`src/rtl/regfile_loader.sv`:
```
// Debug byte-stream loader: frames of {hdr, cnt, words} become regfile writes, stalling the core meanwhile.
// Write appears 1 cycle after a word's last byte; done/err follow one cycle later; in_ready drops only in WRITE.
module regfile_loader #(
    parameter int         XLEN    = 32,
    parameter int         NREGS   = 32,
    parameter logic [2:0] HDR_TAG = 3'b101,
    parameter int         TIMEOUT = 1024
) (
    input  logic                     clk,
    input  logic                     rst,
    input  logic [7:0]               in_data,
    input  logic                     in_valid,
    output logic                     in_ready,
    output logic                     rf_we,
    output logic [$clog2(NREGS)-1:0] rf_waddr,
    output logic [XLEN-1:0]          rf_wdata,
    output logic                     cpu_stall,
    output logic                     done,
    output logic                     err
);
    localparam int IW = $clog2(NREGS);
    localparam int NB = XLEN / 8;
    localparam int BW = (NB > 1) ? $clog2(NB) : 1;
    localparam int RW = $clog2(((NREGS > 255) ? NREGS : 255) + 1);
    localparam int TW = $clog2(TIMEOUT + 1);

    typedef enum logic [1:0] {S_IDLE, S_CNT, S_DATA, S_WRITE} state_t;

    state_t          state;
    logic [IW-1:0]   idx;
    logic [RW-1:0]   remaining;
    logic [BW-1:0]   bcnt;
    logic [TW-1:0]   tcnt;
    logic [XLEN-1:0] word;
    logic [XLEN-1:0] next_word;

    assign in_ready = !rst && (state != S_WRITE);

    always_comb begin
        next_word = word;
        next_word[{bcnt, 3'b000} +: 8] = in_data;
    end

    always_ff @(posedge clk) begin
        if (rst) begin
            state     <= S_IDLE;
            idx       <= '0;
            remaining <= '0;
            bcnt      <= '0;
            tcnt      <= '0;
            word      <= '0;
            rf_we     <= 1'b0;
            rf_waddr  <= '0;
            rf_wdata  <= '0;
            cpu_stall <= 1'b0;
            done      <= 1'b0;
            err       <= 1'b0;
        end else begin
            rf_we <= 1'b0;
            done  <= 1'b0;
            err   <= 1'b0;
            // Stall stays up through the done/err cycle; a new header below re-arms it.
            if (done || err) cpu_stall <= 1'b0;
            case (state)
                S_IDLE: begin
                    if (in_valid) begin
                        if (in_data[7:5] == HDR_TAG) begin
                            idx       <= IW'(32'(in_data[4:0]) % NREGS);
                            cpu_stall <= 1'b1;
                            tcnt      <= '0;
                            state     <= S_CNT;
                        end else begin
                            err <= 1'b1;
                        end
                    end
                end
                S_CNT: begin
                    if (in_valid) begin
                        remaining <= (in_data == 8'd0) ? RW'(NREGS) : RW'(in_data);
                        bcnt      <= '0;
                        tcnt      <= '0;
                        state     <= S_DATA;
                    end else if (tcnt == TW'(TIMEOUT - 1)) begin
                        err   <= 1'b1;
                        tcnt  <= '0;
                        state <= S_IDLE;
                    end else begin
                        tcnt <= tcnt + TW'(1);
                    end
                end
                S_DATA: begin
                    if (in_valid) begin
                        tcnt <= '0;
                        if (bcnt == BW'(NB - 1)) begin
                            bcnt     <= '0;
                            word     <= '0;
                            rf_we    <= (idx != '0);
                            rf_waddr <= idx;
                            rf_wdata <= next_word;
                            state    <= S_WRITE;
                        end else begin
                            word <= next_word;
                            bcnt <= bcnt + BW'(1);
                        end
                    end else if (tcnt == TW'(TIMEOUT - 1)) begin
                        // Abort drops the partial word; earlier words are already written.
                        err   <= 1'b1;
                        tcnt  <= '0;
                        bcnt  <= '0;
                        word  <= '0;
                        state <= S_IDLE;
                    end else begin
                        tcnt <= tcnt + TW'(1);
                    end
                end
                S_WRITE: begin
                    idx       <= (idx == IW'(NREGS - 1)) ? '0 : idx + IW'(1);
                    remaining <= remaining - RW'(1);
                    if (remaining == RW'(1)) begin
                        done  <= 1'b1;
                        state <= S_IDLE;
                    end else begin
                        state <= S_DATA;
                    end
                end
                default: state <= S_IDLE;
            endcase
        end
    end
endmodule

```
`config.mk`:
```
export PLATFORM = ihp-sg13g2
export DESIGN_NAME = regfile_loader
export DESIGN_NICKNAME = d
export VERILOG_FILES = /design/src/rtl/regfile_loader.sv
export SDC_FILE = /design/constraint.sdc
export NUM_CORES = 1
export LEC_CHECK = 0
export BUFFER_PORTS_ARGS = -buffer_cell sg13g2_buf_2
export CAP_MARGIN = 0
export CORE_AREA = 25 25 166 169
export CTS_CLUSTER_SIZE = 7
export DETAILED_ROUTE_END_ITERATION = 12
export DIE_AREA = 0 0 191 194
export PLACE_DENSITY_LB_ADDON = 0.1
export REMOVE_ABC_BUFFERS = 1
export SETUP_SLACK_MARGIN = 0.5
export SLEW_MARGIN = 30
export SYNTH_ARGS = -nofsm -noshare
export SYNTH_HDL_FRONTEND = slang
export SYNTH_SLANG_ARGS = --single-unit
export TNS_END_PERCENT = 5
```
`constraint.sdc`:
```
create_clock -name clk -period 1.6 [get_ports clk]
set_input_delay 0.08 -clock clk [delete_from_list [all_inputs] [get_ports clk]]
set_output_delay 0.08 -clock clk [all_outputs]
set_load 0.05 [all_outputs]
```
# [After elaboration in Yosys (flattened, before gate mapping)]
# Index checks and enable logic that the tools add are counted.
[word_totals] register_bits=101 inputBits=11 output_inout_bits=42
[op_classes] n_addsub=5 n_eq_ne=14 n_shift=2 mux=39 n_bitwise=4 n_reduce_logical=21
[ops] cell="$mux W32" n=3
[ops] cell="$mux W11" n=4
[ops] cell="$bwmux W32" n=1
[ops] cell="$shift A8 B7 Y32 const A" n=1
[ops] cell="$shiftx A8 B7 Y32" n=1
[ops] cell="$mux W2" n=11
[ops] cell="$pmux W11 S2" n=1
[ops] cell="$mux W8" n=2
[ops] cell="$pmux W8 S2" n=1
[ops] cell="$mux W5" n=3
[ops] cell="$reduce_and A3 Y1" n=5
[ops] cell="$add A11 B1 Y11 const B" n=1
[ops] cell="$eq A11 B10 Y1 const B" n=1
[ops] cell="$pmux W5 S2" n=1
[ops] cell="$reduce_bool A2 Y1" n=5
[ops] cell="$mux W1" n=9
[ops] cell="$eq A8 B1 Y1 const B" n=1
[ops] cell="$logic_not A8 Y1" n=1
[ops] cell="$ne A2 B2 Y1 const B" n=4
[ops] cell="$pmux W2 S4" n=1
[ops] cell="$sub A8 B1 Y8 const B" n=1
[ops] cell="$neg A5 Y7" n=1
[ops] cell="$eq A2 B2 Y1 const B" n=3
[ops] cell="$ne A3 B3 Y1 const B" n=2
[ops] cell="16 further kinds" n=21

# [Depth between registers and ports, before layout]
# Gate-level depths: netlist (run 1).
[depth] ltp_word=5 mapped_depth=8 depth_no_buf=4

# [Worst setup path before layout (run 1)]
# Ideal clock, no wire load.
[synth_path] path_kind="register to register" from="register tcnt[3]" to="register word[0]" t_arrival_ns=0.882 t_required_ns=1.479 slack_ns=0.597 path_stages_with_launch=7 n_path_buf=2 synth_period_minus_slack_ns=1.003 cell_sequence="dfrbpq_1 -> and3_1 -> buf_8 -> nand4_1 -> a22oi_1 -> buf_4 -> o21ai_1"
[synth_via] elab_chain_cells=3
[synth_lines] element="start: declaration" line_no="33" rtl="logic [TW-1:0] tcnt;"
[synth_lines] element="start signal: assignment" line_no="88" rtl="tcnt <= tcnt + TW'(1);"
[synth_lines] element="start signal: assignment" line_no="113" rtl="tcnt <= tcnt + TW'(1);"
[synth_lines] element="$eq A11 B10 Y1" line_no="105" rtl="end else if (tcnt == TW'(TIMEOUT - 1)) begin"
[synth_lines] element="$reduce_bool A2 Y1 (no source line)"
[synth_lines] element="$reduce_and A2 Y1 (no source line)"
[synth_lines] element="end signal: assignment" line_no="102" rtl="word <= next_word;"
[synth_lines] element="end: declaration" line_no="34" rtl="logic [XLEN-1:0] word;"
# Every way passes these cells.
# A chain may end at the register's enable or synchronous reset.

# [Final worst setup path (run 1)]
[layout_path] from="register tcnt[4]" to="register word[14]"
# The elaborated chain is that of the path after synthesis.

==> metrics.json, run 1 <==
{
  "floorplan": {
    "fp-row-count": 37,
    "die_w_um": 191,
    "initial_utilization": 0.444,
    "tapcell.inserted": 0,
    "die_boundary_height_um": 194,
    "core_um2": 19600,
    "num_io_pins": 53,
    "die_outline_area_um2": 37100
  },
  "global_routing": {
    "grt-ovfl-total": 0,
    "top_usage_layer": "Metal2",
    "globalRoutemetal2Util": 0.156,
    "globalRoutemetal4Util": 0,
    "via_count_of_the_first_global_routing_pass": 4091,
    "maximum_number_of_pins_on_one_net_before_global_route_repair": 17,
    "antenna_violations_before_repair": 0,
    "grt_first_pass_wirelength_mm": 26.1,
    "globalRouteTotalUtil": 0.0612,
    "use_metal3": 0.0958
  },
  "timing": {
    "period_share": 0.724,
    "slew_viol_final": 0,
    "clock_skew_ns": 0.00369,
    "fmaxAchievable_mhz": 863,
    "drv_fanout": 1,
    "post-route-min-period_ns": 1.16,
    "rsz0062_at_grt": "true",
    "final_critical_path_setup_slack_ns": 0.441,
    "report.final.setup_viol": 0,
    "worst_pin_slew_ns": 0.374,
    "relSlewSlack": 0.851,
    "finalHoldViolCount": 0
  },
  "detailed_routing": {
    "detailedRoute.firstIterationViolations": 239,
    "vias_per_cell": 5.65,
    "number_of_iterations_in_the_first_detailed_routing_pass": 4,
    "drc": 0,
    "wire_per_inst_um": 23.3,
    "vias": 3979,
    "postRouteAntennaNets": 0,
    "wl_mm": 16.4
  },
  "clocking": {
    "cts_inserted_buffers": 17,
    "numClockSinks": 93,
    "clockBufferDepth": 2,
    "worst_skew_pair.late_latency_ns": 0.29,
    "htree_num_levels": 4,
    "clkSlewWorstSetupHoldPaths_ns": 0.03,
    "clock_tree_from_tritoncts": "built",
    "clk_root_buffer_cell": "sg13g2_buf_8"
  },
  "finish": {
    "growth_of_design_area_from_synthesis_to_finish_pct": 21.5,
    "fill_cells": 1134,
    "post_layout_util": 0.540,
    "post_layout_nonfiller_instances": 704,
    "final_net_count": 714,
    "antenna_cells_inserted": 0,
    "mostFrequentLayoutCell": "sg13g2_nand2_1",
    "most_used_cells_in_the_layout_excluding_fill_and_tap_cells": "sg13g2_nand2_1 (110), sg13g2_tiehi (93), sg13g2_dfrbpq_1 (90)",
    "layout-drive-gt1-share": 0.156
  },
  "setup_path": {
    "crit_path_start_kind": "register",
    "cp-end-kind": "register",
    "worst-endpoint-arrival_ns": 1.32,
    "timing.critical_path.fanout_max": 8,
    "criticalPathCategory": "reg2reg",
    "timing.critical_path.required_ns": 1.77
  },
  "yosys": {
    "synth_cell_types": 38,
    "synth-warning-count": 1,
    "yosysSeqAreaShare": 0.523,
    "synth_cells": 536,
    "synth-seq-cells": 93,
    "post_synth_instance_area_um2": 8710,
    "avgSynthCellArea_um2": 16.2
  },
  "placement": {
    "place_hpwl_mm": 12.2,
    "gp_routability_congestion": 0.495,
    "port_buffers": 52,
    "placed_cells": 667,
    "dp_worst_setup_slack_ns": 0.270
  },
  "power": {
    "total_power_consumption_of_the_routed_design_w": 0.00555,
    "pwr_density_cell_nw_per_um2": 524,
    "p_leak_nw": 610,
    "irDropWorstVdd_mv": 9.17
  },
  "min_path": {
    "path_category_of_the_worst_min_delay_check": "in2reg"
  },
  "status": {
    "status": "complete, but fails checks",
    "violations": "max-fanout violations"
  },
  "run": {
    "timing.max_cap.violations": 0
  }
}
==> sequential cells by signal, indices dropped and copies added, names as in the netlist <==
name	flops
rf_wdata	32
word	24
tcnt	11
remaining	8
idx	5
rf_waddr	5
bcnt	2
state	2
cpu_stall	1
done	1
err	1
rf_we	1
==> path summary, 6_finish.rpt <==
kind	from	to	slack (ns)	cells after the start
setup / recovery	tcnt[4]	word[14]	0.44	5
hold / removal	in_data[2]	word[2]	0.03	3
setup reg to reg	tcnt[4]	word[14]	0.44	5
hold reg to reg	word[0]	rf_wdata[0]	0.29	2
==> layer usage <==
layer,vias up,part of all wire,wire (um)
Metal5,-,0,0
Metal4,0,0.018,299
Metal3,48,0.44,7210
Metal2,1777,0.54,8920
Metal1,2154,-,-
==> metrics by stage <==
stage	setup TNS (ns)	hold slack, ns	cell area [um2]
after global placement	0	0.279	9550
after floorplan	-9.67	0.133	8790
after global routing	0	0.0166	10600
after detailed placement	0	0.279	9550
after CTS	0	0.00820	10400
final	0	0.0299	10600
==> final cells by class <==
class | instances | area, um2 | share of cell area
Clock buffer | 17 | 749 | 0.0708
Clock inverter | 3 | 16.3 | 0.00154
Inverter | 24 | 131 | 0.0123
Multi-Input combinational cell | 366 | 3430 | 0.324
Sequential cell | 93 | 4560 | 0.431
Tie cell | 93 | 675 | 0.0638
Timing Repair Buffer | 108 | 1020 | 0.0962
==> timing repair <==
item | 4_1_cts | 5_1_grt
endpoints found under the setup margin | 88 | 86
hold buffers | 1 | 0
endpoints found under the hold margin | 2 | 0
pin swaps | 1 | 6
setup buffers | 2 | 14
resized for setup | 10 | 12
==> synthesized netlist by cell type (all sizes together) <==
library cell | number | area share
nor4 | 13 | 0.021
xor2 | 1 | 0.0017
and3 | 5 | 0.0073
nand4 | 8 | 0.010
or4 | 2 | 0.0033
mux2 | 3 | 0.0063
xnor2 | 1 | 0.0017
buf | 52 | 0.067
nand3 | 23 | 0.024
or2 | 4 | 0.0042
and2 | 9 | 0.0094
inv | 24 | 0.015
a21o | 2 | 0.0029
o21ai | 46 | 0.048
nor2b | 7 | 0.0081
a221oi | 9 | 0.015
dfrbpq | 93 | 0.52
a21oi | 69 | 0.073
nand2b | 6 | 0.0063
tiehi | 1 | 0.00083
nand2 | 111 | 0.093
nor2 | 13 | 0.012
mux4 | 1 | 0.0044
or3 | 6 | 0.0090
a22oi | 12 | 0.015
nor3 | 9 | 0.010
nand3b | 6 | 0.0088
==> worst max-delay path, stage by stage, from the launching register on <==
cell,delay [ns]
sg13g2_dfrbpq_1,0.21
sg13g2_and3_1,0.19
sg13g2_nand4_1,0.19
sg13g2_buf_1,0.14
sg13g2_nor2_2,0.19
sg13g2_o21ai_1,0.10
==> logic make-up after synthesis <==
kind of cell | after synthesis | share of synthesized area
buffers and inverters | 76 | 0.0823
AND/OR/NAND/NOR | 222 | 0.226
other | 1 | 0.000834
AO/OA/AOI/OAI | 138 | 0.153
multiplexers | 4 | 0.0106
XOR/XNOR | 2 | 0.00333
flip-flops | 93 | 0.523
==> power breakdown <==
group	switching, W	internal [W]
clock network	0.000702	0.00150
logic	0.000123	0.0000520
registers	0.00000768	0.00316
(Power assumes the default switching activity.)
==> inputs of run 2 (changes only) <==
==> constraint.sdc (replaced) <==
create_clock -name clk -period 1.1 [get_ports clk]
set_input_delay 0.055 -clock clk [delete_from_list [all_inputs] [get_ports clk]]
set_output_delay 0.055 -clock clk [all_outputs]
set_load 0.05 [all_outputs]
==> run 2 against run 1 <==
The run still ends with max-fanout violations unresolved; utilization rose by 4.1 points; first-iteration DRC count is 23% higher; global-route usage is 0.52 points higher; register-to-register slack lost 0.37 ns; sequential cell count unchanged; power is 46% higher; clock skew grew 0.0031 ns; sequential power grew 45%; hold slack got worse by 0.015 ns; clock power increased by 46%; maximum frequency is 12% higher; non-clock buffer count up 41; largest power group unchanged.
==> metrics.json, run 2 (same netlist as run 1, synthesis figures left out) <==
{
  "clocking": {
    "clock_tree_from_tritoncts": "built",
    "clkSlewWorstSetupHoldPaths_ns": 0.03,
    "clockBufferDepth": 2,
    "htree_num_levels": 4,
    "cts_inserted_buffers": 17,
    "worst_skew_pair.late_latency_ns": 0.30,
    "numClockSinks": 93,
    "clk_root_buffer_cell": "sg13g2_buf_8"
  },
  "timing": {
    "period_share": 0.938,
    "fmaxAchievable_mhz": 970,
    "report.final.setup_viol": 0,
    "final_sum_of_negative_setup_slack_ns": 0,
    "slew_viol_final": 0,
    "finalHoldViolCount": 0,
    "drv_fanout": 1,
    "rsz0062_at_grt": "true",
    "relSlewSlack": 0.871,
    "worst_pin_slew_ns": 0.322,
    "post-route-min-period_ns": 1.03,
    "clock_skew_ns": 0.00678
  },
  "finish": {
    "finish.instance_area_um2": 11400,
    "post_layout_util": 0.581,
    "antenna_cells_inserted": 0,
    "layout-drive-gt1-share": 0.219,
    "most_used_cells_in_the_layout_excluding_fill_and_tap_cells": "sg13g2_nand2_1 (95), sg13g2_tiehi (93), sg13g2_dfrbpq_1 (84)",
    "final_net_count": 755,
    "post_layout_nonfiller_instances": 745,
    "growth_of_design_area_from_synthesis_to_finish_pct": 30.7,
    "mostFrequentLayoutCell": "sg13g2_nand2_1",
    "largest_register_by_flop_count": "rf_wdata",
    "largest_register_ffs": 32,
    "biggestRegsByFlops": "rf_wdata (32), word (24), tcnt (11)"
  },
  "placement": {
    "port_buffers": 52,
    "place_hpwl_mm": 13.4,
    "total_placed_instance_area_um2": 10000,
    "gp_routability_congestion": 0.494,
    "placed_cells": 708
  },
  "detailed_routing": {
    "wl_mm": 17.9,
    "detailed_routed_wire_length_on_metal4_um": 538,
    "vias": 4203,
    "drc": 0,
    "detailedRoute.firstIterationViolations": 294,
    "vias_per_cell": 5.64,
    "drt-metal2-wl_mm": 9.78,
    "number_of_iterations_in_the_first_detailed_routing_pass": 4,
    "wire_per_inst_um": 24.1,
    "wl_metal3_mm": 7.60,
    "postRouteAntennaNets": 0
  },
  "floorplan": {
    "die_outline_area_um2": 37100,
    "initial_utilization": 0.444,
    "fp-row-count": 37,
    "tapcell.inserted": 0,
    "num_io_pins": 53,
    "die_w_um": 191,
    "die_boundary_height_um": 194,
    "core_um2": 19600
  },
  "setup_path": {
    "timing.critical_path.required_ns": 1.27,
    "crit_start": "state[0]",
    "cp-end-kind": "register",
    "cp_slowest_stage_delay_ns": 0.20,
    "criticalPathCategory": "reg2reg",
    "timing.critical_path.slowest_stage_cell": "sg13g2_dfrbpq_2",
    "worst-path-buf-inv": 3,
    "worst-endpoint-arrival_ns": 1.20,
    "timing.critical_path.fanout_max": 8,
    "cells_along_the_critical_path": "nand3b_1, buf_8, buf_8, nor4_2, buf_8, nand2_1, o21ai_1",
    "crit_path_start_kind": "register",
    "critical_path.top_delay_family": "simple AND/OR/NAND/NOR gates",
    "reg2reg_from": "state[0]",
    "worst_path_most_repeated_cell": "sg13g2_buf_8"
  },
  "global_routing": {
    "grt-ovfl-total": 0,
    "grt_first_pass_wirelength_mm": 28.1,
    "via_count_of_the_first_global_routing_pass": 4408,
    "antenna_violations_before_repair": 0,
    "maximum_number_of_pins_on_one_net_before_global_route_repair": 17,
    "globalRouteTotalUtil": 0.0664
  },
  "power": {
    "pwr_density_cell_nw_per_um2": 713,
    "total_power_consumption_of_the_routed_design_w": 0.00812,
    "p_leak_nw": 574,
    "irDropWorstVdd_mv": 16.5
  },
  "status": {
    "status": "complete, but fails checks",
    "violations": "max-fanout violations"
  },
  "min_path": {
    "path_category_of_the_worst_min_delay_check": "in2reg",
    "worstHoldStart": "in_data[1]"
  },
  "run": {
    "timing.max_cap.violations": 0
  }
}
## run 2: through the flow
step / setup WS [ns] / hold WS, ns
after CTS: 0.0792 / 0.0109
after global placement: 0.00425 / 0.284
final: 0.0687 / 0.0146
after floorplan: -0.761 / 0.108
after detailed placement: -0.0150 / 0.285
after global routing: 0.0326 / 0.0137
## run 2: worst paths after layout
kind	endpoint	slack, ns	depth (start not counted)
max reg2reg	word[13]	0.07	7
min	word[9]	0.01	3
min reg2reg	rf_wdata[0]	0.29	2
max	word[13]	0.07	7
## run 2: layer usage
| layer | up-vias | track usage | share of wire |
|---|---|---|---|
| Metal3 | 78 | 0.102 | 0.42 |
| Metal4 | 0 | 0.000859 | 0.030 |
| Metal5 | - | 0 | 0 |
| Metal1 | 2244 | - | - |
| Metal2 | 1881 | 0.172 | 0.55 |
## run 2: area by class of cell
type / instances / area (um2)
Tie cell: 93 / 675
Clock buffer: 17 / 749
Inverter: 24 / 132
Timing Repair Buffer: 149 / 1660
Fill cell: 1101 / 8220
Clock inverter: 3 / 16.3
Multi-Input combinational cell: 366 / 3570
Sequential cell: 93 / 4570
## run 2: what timing repair did
item / 4_1_cts / 5_1_grt
resized for setup: 51 / 30
pin swaps: 19 / 9
endpoints found under the hold margin: 1 / 0
hold buffers: 1 / 0
setup buffers: 15 / 1
setup endpoints to repair: 135 / 135
gates cloned: 0 / 0
## run 2: worst reg2reg max path, delay by kind of cell (launching register included)
kind	cells	stage delay, ns
buffers and inverters	3	0.32
AOI/OAI and AO/OA	1	0.05
and+or+nand+nor	3	0.34
DFF	1	0.20
## run 2: power breakdown
group | switching, W | internal, W
Clock | 0.00104 | 0.00218
Sequential | 0.0000110 | 0.00460
Combinational | 0.000192 | 0.0000881
Total | 0.00124 | 0.00687
==> inputs of run 3 (changes only) <==
--- a/config.mk
+++ b/config.mk
@@ -11,7 +11,7 @@
 export CTS_CLUSTER_SIZE = 7
 export DETAILED_ROUTE_END_ITERATION = 12
 export DIE_AREA = 0 0 191 194
-export PLACE_DENSITY_LB_ADDON = 0.1
+export PLACE_DENSITY_LB_ADDON = 0.05
 export REMOVE_ABC_BUFFERS = 1
 export SETUP_SLACK_MARGIN = 0.5
 export SLEW_MARGIN = 30
==> run 3 against run 2 <==
The run still ends with max-fanout violations unresolved; sequential share of layout area increased by 0.62 points; hold slack improved by 0.0056 ns; utilization decreased by 0.95 points; combinational power increased by 2%; register-to-register slack about the same; wire length decreased by 1.9%; largest cell class unchanged; largest power group unchanged.
==> metrics.json, run 3 (same netlist as run 1, synthesis figures left out) <==
{
  "finish": {
    "final_net_count": 761,
    "most_used_cells_in_the_layout_excluding_fill_and_tap_cells": "sg13g2_nand2_1 (110), sg13g2_tiehi (93), sg13g2_dfrbpq_1 (87)",
    "layout-drive-gt1-share": 0.184,
    "largest_register_by_flop_count": "rf_wdata",
    "mostFrequentLayoutCell": "sg13g2_nand2_1",
    "growth_of_design_area_from_synthesis_to_finish_pct": 28.5,
    "finish.instance_area_um2": 11200,
    "biggestRegsByFlops": "rf_wdata (32), word (24), tcnt (11)",
    "fill_cells": 1113,
    "largest_register_ffs": 32,
    "antenna_cells_inserted": 0
  },
  "setup_path": {
    "worst_path_most_repeated_cell": "sg13g2_buf_8",
    "cp_slowest_stage_delay_ns": 0.21,
    "timing.critical_path.fanout_max": 8,
    "rr_endpoint": "idx[2]",
    "worst-endpoint-arrival_ns": 1.21,
    "cp-end-kind": "register",
    "critical_path.top_delay_family": "simple AND/OR/NAND/NOR gates",
    "r2r.worst_path.cells": 7,
    "reg2reg_from": "state[1]",
    "worst-r2r-setup-slack_ns": 0.06,
    "cells_along_the_critical_path": "buf_8, buf_8, nand2b_1, nor3_2, buf_1, nand2_1, a21oi_1",
    "crit_path_start_kind": "register",
    "criticalPathCategory": "reg2reg",
    "worst-path-buf-inv": 3,
    "timing.critical_path.required_ns": 1.27,
    "timing.critical_path.slowest_stage_cell": "sg13g2_nor3_2"
  },
  "power": {
    "comb_power_share": 0.035,
    "pwr-share-seq": 0.567,
    "irDropWorstVdd_mv": 21.1,
    "pwr_density_cell_nw_per_um2": 727,
    "p_leak_nw": 582,
    "swShare": 0.154,
    "clkPwrFrac": 0.398,
    "switchingPower_w": 0.00126,
    "internal_power_w": 0.00688
  },
  "clocking": {
    "htree_num_levels": 4,
    "clk_root_buffer_cell": "sg13g2_buf_8",
    "clkSlewWorstSetupHoldPaths_ns": 0.03,
    "clock_tree_from_tritoncts": "built",
    "worst_skew_pair.late_latency_ns": 0.29,
    "clockBufferDepth": 2,
    "numClockSinks": 93,
    "cts_inserted_buffers": 17
  },
  "min_path": {
    "hold_path_end": "word[9]",
    "path_category_of_the_worst_min_delay_check": "in2reg",
    "worstHoldStart": "in_data[1]",
    "hold_depth": 3
  },
  "detailed_routing": {
    "wire_per_inst_um": 23.4,
    "drc": 0,
    "detailedRoute.firstIterationViolations": 250,
    "vias_per_cell": 5.55,
    "vias": 4166,
    "wl_mm": 17.6,
    "postRouteAntennaNets": 0,
    "number_of_iterations_in_the_first_detailed_routing_pass": 4
  },
  "global_routing": {
    "grt_first_pass_wirelength_mm": 27.5,
    "globalRouteTotalUtil": 0.0647,
    "maximum_number_of_pins_on_one_net_before_global_route_repair": 17,
    "grt-ovfl-total": 0,
    "via_count_of_the_first_global_routing_pass": 4274,
    "antenna_violations_before_repair": 0
  },
  "timing": {
    "worst_pin_slew_ns": 0.267,
    "clock_skew_ns": 0.00776,
    "post-route-min-period_ns": 1.04,
    "slew_viol_final": 0,
    "final.hold.worst_slack_ns": 0.0202,
    "finalHoldViolCount": 0,
    "fmaxAchievable_mhz": 961,
    "rsz0062_at_grt": "true",
    "relSlewSlack": 0.894,
    "period_share": 0.946,
    "report.final.setup_viol": 0,
    "drv_fanout": 1
  },
  "floorplan": {
    "initial_utilization": 0.444,
    "tapcell.inserted": 0,
    "fp-row-count": 37,
    "num_io_pins": 53,
    "die_outline_area_um2": 37100,
    "die_w_um": 191,
    "core_um2": 19600,
    "die_boundary_height_um": 194
  },
  "placement": {
    "total_placed_instance_area_um2": 10100,
    "port_buffers": 52,
    "place_hpwl_mm": 13.2,
    "gp_routability_congestion": 0.500
  },
  "status": {
    "violations": "max-fanout violations",
    "status": "complete, but fails checks"
  },
  "run": {
    "timing.max_cap.violations": 0
  }
}
==> run 3: cell count changes in the layout (fill, tap and decap cells not counted), sizes merged <==
cell,change
dlygate4sd3,+1
buf,+5
==> run 3: timing repair <==
item | CTS | global route
setup buffers | 8 | 8
pin swaps | 10 | 19
gates resized for setup | 20 | 12
endpoints found under the hold margin | 3 | 0
endpoints found under the setup margin | 135 | 135
hold buffers | 2 | 0
==> run 3: power by group through the flow <==
stage | Combinational, W | Sequential, W | Clock, W
after global routing | 0.000320 | 0.00461 | 0.00345
after detailed placement | 0.000265 | 0.00465 | 0
final | 0.000286 | 0.00461 | 0.00324
after CTS | 0.000277 | 0.00461 | 0.00332
after floorplan | 0.000111 | 0.00466 | 0
after global placement | 0.000264 | 0.00465 | 0
==> run 3: through the flow <==
step / setup WS, ns / setup TNS [ns] / util / power [W] / cells
final: 0.0589 / 0 / 0.571 / 0.00814 / 751
after global routing: 0.00207 / 0 / 0.571 / 0.00837 / 751
after CTS: 0.0697 / 0 / 0.565 / 0.00820 / 743
after detailed placement: 0.0186 / 0 / 0.516 / 0.00492 / 713
after global placement: 0.0357 / 0 / 0.516 / 0.00491 / 713
after floorplan: -0.761 / -33.10 / - / 0.00477 / 576
==> run 3: cell type report <==
type	count	area (um2)	share of cell area
Tie cell	93	675	0.0603
Inverter	24	132	0.0118
Clock buffer	17	749	0.0669
Sequential cell	93	4570	0.408
Multi-Input combinational cell	366	3480	0.311
Clock inverter	3	16.3	0.00146
Timing Repair Buffer	155	1570	0.140
==> run 3: worst max path at each step <==
stage / from / endpoint / slack [ns] / depth (start not counted)
floorplan: state[1] / rf_waddr[0] / -0.76 / 4
global placement: state[0] / word[21] / 0.04 / 6
detailed placement: state[0] / word[23] / 0.02 / 6
CTS: tcnt[2] / word[7] / 0.07 / 6
global route: remaining[1] / remaining[5] / 0.002 / 4
finish: state[1] / idx[2] / 0.06 / 7
==> run 3: tightest hold or removal path, stage by stage <==
cell	delay (ns)
sg13g2_buf_2	0.13
sg13g2_nand2_1	0.06
sg13g2_o21ai_1	0.04
==> run 3: per-layer routing <==
layer   routed length (um)  vias up  global-route usage
Metal5                   0        -                   0
Metal4                 700        0             0.00123
Metal1                   -     2247                   -
Metal2                9400     1838               0.167
Metal3                7480       81              0.0990
